**config.mk**
```make
export PLATFORM = ihp-sg13g2
export DESIGN_NAME = mii_hexdump
export DESIGN_NICKNAME = d
export VERILOG_FILES = /design/src/rtl/mii_pkg.sv /design/src/rtl/uart_char_emit.sv /design/src/rtl/mii_hexdump.sv
export SDC_FILE = /design/constraint.sdc
export NUM_CORES = 1
export LEC_CHECK = 0
export BUFFER_PORTS_ARGS = -buffer_cell sg13g2_buf_2
export CORE_MARGIN = 17
export CORE_UTILIZATION = 51
export DETAILED_ROUTE_END_ITERATION = 16
export GPL_TIMING_DRIVEN = 0
export PLACE_DENSITY_LB_ADDON = 0.1
export SLEW_MARGIN = 20
export SYNTH_ARGS = -nofsm -noshare
export SYNTH_HDL_FRONTEND = slang
export SYNTH_SLANG_ARGS = --single-unit
```
**constraint.sdc**
```tcl
create_clock -name clk -period 2.3 [get_ports clk]
set_input_delay 0.46 -clock clk [delete_from_list [all_inputs] [get_ports clk]]
set_output_delay 0.46 -clock clk [all_outputs]
set_load 0.03 [all_outputs]
```
**src/rtl/mii_pkg.sv**
```systemverilog
// Shared definitions for the MII hex-dump formatter: ASCII constants, state
// encodings and the nibble-to-ASCII helper.
package mii_pkg;

    localparam logic [7:0] CH_SP = 8'h20;
    localparam logic [7:0] CH_CR = 8'h0D;
    localparam logic [7:0] CH_LF = 8'h0A;

    localparam logic [1:0] ST_IDLE_ENC = 2'd0;
    localparam logic [1:0] ST_HI_ENC   = 2'd1;
    localparam logic [1:0] ST_LO_ENC   = 2'd2;
    localparam logic [1:0] ST_SEP_ENC  = 2'd3;

    localparam logic [1:0] EM_IDLE_ENC      = 2'd0;
    localparam logic [1:0] EM_PULSE_ENC     = 2'd1;
    localparam logic [1:0] EM_WAIT_ACT_ENC  = 2'd2;
    localparam logic [1:0] EM_WAIT_IDLE_ENC = 2'd3;

    typedef enum logic [1:0] {
        ST_IDLE = ST_IDLE_ENC,
        ST_HI   = ST_HI_ENC,
        ST_LO   = ST_LO_ENC,
        ST_SEP  = ST_SEP_ENC
    } fmt_state_t;

    typedef enum logic [1:0] {
        EM_IDLE      = EM_IDLE_ENC,
        EM_PULSE     = EM_PULSE_ENC,
        EM_WAIT_ACT  = EM_WAIT_ACT_ENC,
        EM_WAIT_IDLE = EM_WAIT_IDLE_ENC
    } emit_state_t;

    typedef enum logic [1:0] {
        SEP_SP = 2'd0,
        SEP_CR = 2'd1,
        SEP_LF = 2'd2
    } sep_kind_t;

    // Uppercase hex digit: 0-9 -> '0'..'9', 10-15 -> 'A'..'F'.
    function automatic logic [7:0] hex_ascii(input logic [3:0] nib);
        if (nib < 4'd10) return 8'h30 + {4'h0, nib};
        else             return 8'h37 + {4'h0, nib};
    endfunction

endpackage

```
**src/rtl/uart_char_emit.sv**
```systemverilog
// Hands one ASCII character to a UART transmitter: one-cycle tx_dv strobe,
// wait for tx_active to rise (bounded), then wait for it to fall.
module uart_char_emit
    import mii_pkg::*;
#(
    parameter int ACT_TIMEOUT = 4
) (
    input  logic       clk,
    input  logic       reset_n,
    input  logic       start,
    input  logic [7:0] tx_char,
    input  logic       tx_active,
    output logic       tx_dv,
    output logic [7:0] tx_byte,
    output logic       done,
    output logic [1:0] dbg_state
);

    localparam int CW = $clog2(ACT_TIMEOUT + 1);

    emit_state_t   state_q, state_d;
    logic          dv_q, dv_d;
    logic [7:0]    byte_q, byte_d;
    logic [CW-1:0] cnt_q, cnt_d;

    always_ff @(posedge clk or negedge reset_n) begin
        if (!reset_n) begin
            state_q <= EM_IDLE;
            dv_q    <= 1'b0;
            byte_q  <= 8'h00;
            cnt_q   <= '0;
        end else begin
            state_q <= state_d;
            dv_q    <= dv_d;
            byte_q  <= byte_d;
            cnt_q   <= cnt_d;
        end
    end

    always_comb begin
        state_d = state_q;
        dv_d    = 1'b0;
        byte_d  = byte_q;
        cnt_d   = cnt_q;
        done    = 1'b0;
        case (state_q)
            EM_IDLE: begin
                // A busy transmitter holds us here with no strobe.
                if (start && !tx_active) begin
                    state_d = EM_PULSE;
                    dv_d    = 1'b1;
                    byte_d  = tx_char;
                end
            end
            EM_PULSE: begin
                state_d = EM_WAIT_ACT;
                cnt_d   = '0;
            end
            EM_WAIT_ACT: begin
                // Timeout covers a strobe the transmitter never saw.
                if (tx_active || cnt_q == CW'(ACT_TIMEOUT - 1)) state_d = EM_WAIT_IDLE;
                else                                           cnt_d   = cnt_q + CW'(1);
            end
            EM_WAIT_IDLE: begin
                if (!tx_active) begin
                    done    = 1'b1;
                    state_d = EM_IDLE;
                end
            end
            default: state_d = EM_IDLE;
        endcase
    end

    assign tx_dv     = dv_q;
    assign tx_byte   = byte_q;
    assign dbg_state = state_q;

endmodule

```
**src/rtl/mii_hexdump.sv**
```systemverilog
// Renders FIFO bytes as "HH " hex text with CR LF at line/frame end and feeds
// the characters one by one to the UART transmitter.
module mii_hexdump
    import mii_pkg::*;
#(
    parameter int BYTES_PER_LINE = 16,
    parameter int ACT_TIMEOUT    = 4
) (
    input  logic       clk,
    input  logic       reset_n,
    input  logic       in_valid,
    input  logic [7:0] in_data,
    input  logic       in_last,
    output logic       in_ready,
    output logic       tx_dv,
    output logic [7:0] tx_byte,
    input  logic       tx_active,
    output logic [1:0] dbg_state,
    output logic [1:0] dbg_emit_state,
    output logic [7:0] dbg_line_cnt
);

    fmt_state_t state_q, state_d;
    sep_kind_t  sep_q, sep_d;
    logic [7:0] byte_r, byte_d;
    logic       last_r, last_d;
    logic [7:0] line_cnt, line_d;
    logic [7:0] line_inc;
    logic       start;
    logic [7:0] ch;
    logic       done;

    assign line_inc = line_cnt + 8'd1;
    assign in_ready = (state_q == ST_IDLE);

    always_ff @(posedge clk or negedge reset_n) begin
        if (!reset_n) begin
            state_q  <= ST_IDLE;
            sep_q    <= SEP_SP;
            byte_r   <= 8'h00;
            last_r   <= 1'b0;
            line_cnt <= 8'h00;
        end else begin
            state_q  <= state_d;
            sep_q    <= sep_d;
            byte_r   <= byte_d;
            last_r   <= last_d;
            line_cnt <= line_d;
        end
    end

    always_comb begin
        state_d = state_q;
        sep_d   = sep_q;
        byte_d  = byte_r;
        last_d  = last_r;
        line_d  = line_cnt;
        start   = 1'b0;
        ch      = CH_SP;
        case (state_q)
            ST_IDLE: begin
                if (in_valid) begin
                    byte_d  = in_data;
                    last_d  = in_last;
                    state_d = ST_HI;
                end
            end
            ST_HI: begin
                start = 1'b1;
                ch    = hex_ascii(byte_r[7:4]);
                if (done) state_d = ST_LO;
            end
            ST_LO: begin
                start = 1'b1;
                ch    = hex_ascii(byte_r[3:0]);
                if (done) begin
                    // Frame end and full line share one CR LF.
                    if (last_r || line_inc == 8'(BYTES_PER_LINE)) begin
                        sep_d  = SEP_CR;
                        line_d = 8'h00;
                    end else begin
                        sep_d  = SEP_SP;
                        line_d = line_inc;
                    end
                    state_d = ST_SEP;
                end
            end
            ST_SEP: begin
                start = 1'b1;
                case (sep_q)
                    SEP_CR:  ch = CH_CR;
                    SEP_LF:  ch = CH_LF;
                    default: ch = CH_SP;
                endcase
                if (done) begin
                    if (sep_q == SEP_CR) sep_d   = SEP_LF;
                    else                 state_d = ST_IDLE;
                end
            end
            default: state_d = ST_IDLE;
        endcase
    end

    uart_char_emit #(
        .ACT_TIMEOUT(ACT_TIMEOUT)
    ) u_emit (
        .clk       (clk),
        .reset_n   (reset_n),
        .start     (start),
        .tx_char   (ch),
        .tx_active (tx_active),
        .tx_dv     (tx_dv),
        .tx_byte   (tx_byte),
        .done      (done),
        .dbg_state (dbg_emit_state)
    );

    assign dbg_state    = state_q;
    assign dbg_line_cnt = line_cnt;

endmodule

```
==> metrics.txt <==
Final ANT Viol Nets 0; total power approximately 2.3 mW; layout net count 258; Crit Path Category reg -> reg; Vias between 1500 and 2000; # setup viols final 0; syn nets 200; Sink Count 34; worst r2r path cells 8; crit start category flop; cell type with the largest total area after synthesis dfrbpq_1; vias per cell 6.076; fillers about 320; layout cell share with drive strength beyond 1 0.2048; Pleak between 150 and 200 nW; total negative slack 0 ns; Ys Warns 1; Seq/Total Area, Yosys 0.5190; Worst Hold Launch u_emit.cnt_q[2]; chip height ~110 um; Syn-to-layout area delta 17.58%; # Post-CTS Setup Buffers 0; Synth area leaders dfrbpq_1 52%, mux2_1 6.8%, o21ai_1 6.8%; reg-to-reg endpoint dbg_line_cnt[5]; port bufs 33; Num CTS Buffers 9; Yosys cell types 28; Die Footprint between 10000 and 15000 um2; vias in the first global route ~1500; status completed; fin crit share 0.6419; Final Skew between 0.005 and 0.006 ns; Site Rows 20; Final Core Density 0.6341; crit-path max FO 8; Worst R2R Start u_emit.dbg_state[1]; worst min path class reg -> reg; Final Hold Violating Endpoints 0; flop-to-flop setup slack just over 0.8 ns; core footprint between 5000 and 6000 um2; Worst Tran Pin Value 0.2771 ns; area post-placement around 3600 um2; Seq. cell area 1666 um2; Worst Setup End Kind flop; RSZ-0062 raised after global routing false; clock slew at reported path FFs about 0.040 ns; CTS Hold Bufs 0; minimum clock period about 1.5 ns; DRC 0; Critical Path RT roughly 2.4 ns; root buf cell buf_4; CTS tree built; Syn Std Cell Area between 3000 and 4000 um2; tap cells 0; synthesized flop and latch total 34; GRT Total Usage 0.06993; synthesized instance count around 190; max_slew headroom 0.8895; post-synth top area share 0.5190; DRT Wirelength slightly below 6000 um; hold path depth 2; Initial Util 0.5393; syn avg cell area roughly 17 um2; Power Dens Cells roughly 610 nW/um2; Multi-input gate area between 1000 and 1500 um2; first-pass GRT wire length ~9500 um; RD Place Congestion a little under 0.5; gr ovfl total 0; initial antenna violation count 0; Max Fclk around 680 MHz; max-slew violation count 0; post-route design area about 3800 um2; WHS Endpoint u_emit.cnt_q[2]; Routed wire per std cell 23.84 um; H-tree depth 3; VDD IR-drop max 0.006198 V; pins over their fanout limit 0; Die X 113.3 um; hpwl dp approximately 4500 um; CTS max path bufs 2; Initial DRC Count 77; ANT cells 0; Post-CTS Resized 0; worst skew pair latency between 0.2 and 0.25 ns; maxcap violations 0; largest net degree at the start of global routing 9; num ports 35; 1st-pass router iterations 4; Worst EP arrival approximately 1.6 ns
power by group:
part / internal [mW] / total [mW] / switching (mW)
registers: 1.11 / 1.23 / 0.125
clock network: 0.151 / 0.296 / 0.145
logic: 0.330 / 0.768 / 0.438
worst max-delay path by stage:
stage / startpoint / endpoint / slack, ns
CTS: u_emit.dbg_state[1] / dbg_line_cnt[5] / 0.84
global placement: tx_active / dbg_line_cnt[4] / 0.89
global route: u_emit.dbg_state[1] / dbg_line_cnt[4] / 0.71
finish: u_emit.dbg_state[1] / dbg_line_cnt[5] / 0.82
floorplan: tx_active / dbg_line_cnt[4] / 1.15
detailed placement: tx_active / dbg_line_cnt[5] / 0.77
registers in the layout (all words and copies together) (netlist names):
signal and count:
u_emit.cnt_q 3, u_emit.tx_byte 7, u_emit.tx_dv 1, last_r 1
byte_r 8, u_emit.dbg_state 2, dbg_state 2, dbg_line_cnt 8
sep_q 2
synthesized netlist by cell type:
cell	n
nand3_1	5
nor2_1	14
buf_8	1
nand2b_1	5
nand2_2	1
nand3b_1	7
a221oi_1	4
buf_2	4
nor2b_1	9
dfrbpq_1	34
nor3_1	3
a22oi_1	3
nor4_2	1
o21ai_1	24
buf_1	4
nor3_2	1
buf_4	1
nand4_1	2
or2_1	1
nor4_1	5
xnor2_1	3
and2_1	4
a21oi_1	17
inv_1	10
mux2_1	12
nand2_1	9
tielo	1
and4_1	2
through the flow:
stage               hold WS [ns]  std cells  setup slack, ns
CTS                       0.2993        249           0.8372
finish                    0.3028        249           0.8235
global route              0.3042        249           0.7120
floorplan                 0.2628        187            1.147
detailed placement        0.2890        234           0.7672
global placement          0.2778        220           0.8905
placed cells by master, fill, tap and decap left out, drive strengths merged:
cell / instances
and4: 2
a22oi: 3
nand3b: 7
nand2b: 5
a21oi: 17
nor2b: 9
o21ai: 24
xnor2: 3
nor3: 4
or2: 1
nor2: 14
nor4: 6
nand2: 10
and2: 4
buf: 66
nand3: 5
dfrbpq: 34
tielo: 1
a221oi: 4
mux2: 12
inv: 16
nand4: 2
worst max-delay path, stage by stage (launching register included):
cell      delay, ns
dfrbpq_1       0.21
buf_8          0.08
buf_1          0.16
nand3b_1       0.30
or2_1          0.17
buf_4          0.08
buf_1          0.15
o21ai_1        0.13
nand2_1        0.07
per-layer routing:
metal   share of wire  global-route usage  routed length (um)  vias to the layer above
Metal1              -                   -                   -                      805
Metal5              0                   0                   0                        -
Metal3           0.46              0.1055                2713                       15
Metal2           0.53              0.1836                3130                      693
Metal4          0.015                   0                  91                        0
cell families after synthesis:
family                    Yosys count  share of synthesized area
AOI/OAI and AO/OA                  48                     0.1441
xor gates and xnor gates            3                    0.01357
buffers and inverters              20                    0.04918
DFF                                34                     0.5190
muxes                              12                    0.06784
other                               1                   0.002261
and+or+nand+nor                    69                     0.2041
final cells by class:
cell class / instances / area share
flip-flops and latches: 34 / 0.4413
clock inverters: 6 / 0.008654
tie cells: 1 / 0.001923
clock buffers: 9 / 0.03462
repair buffers: 47 / 0.1062
plain buffers: 10 / 0.02740
multi-input cells: 132 / 0.3654
inverters: 10 / 0.01442
No activity file was read; power rests on OpenSTA's default activity.
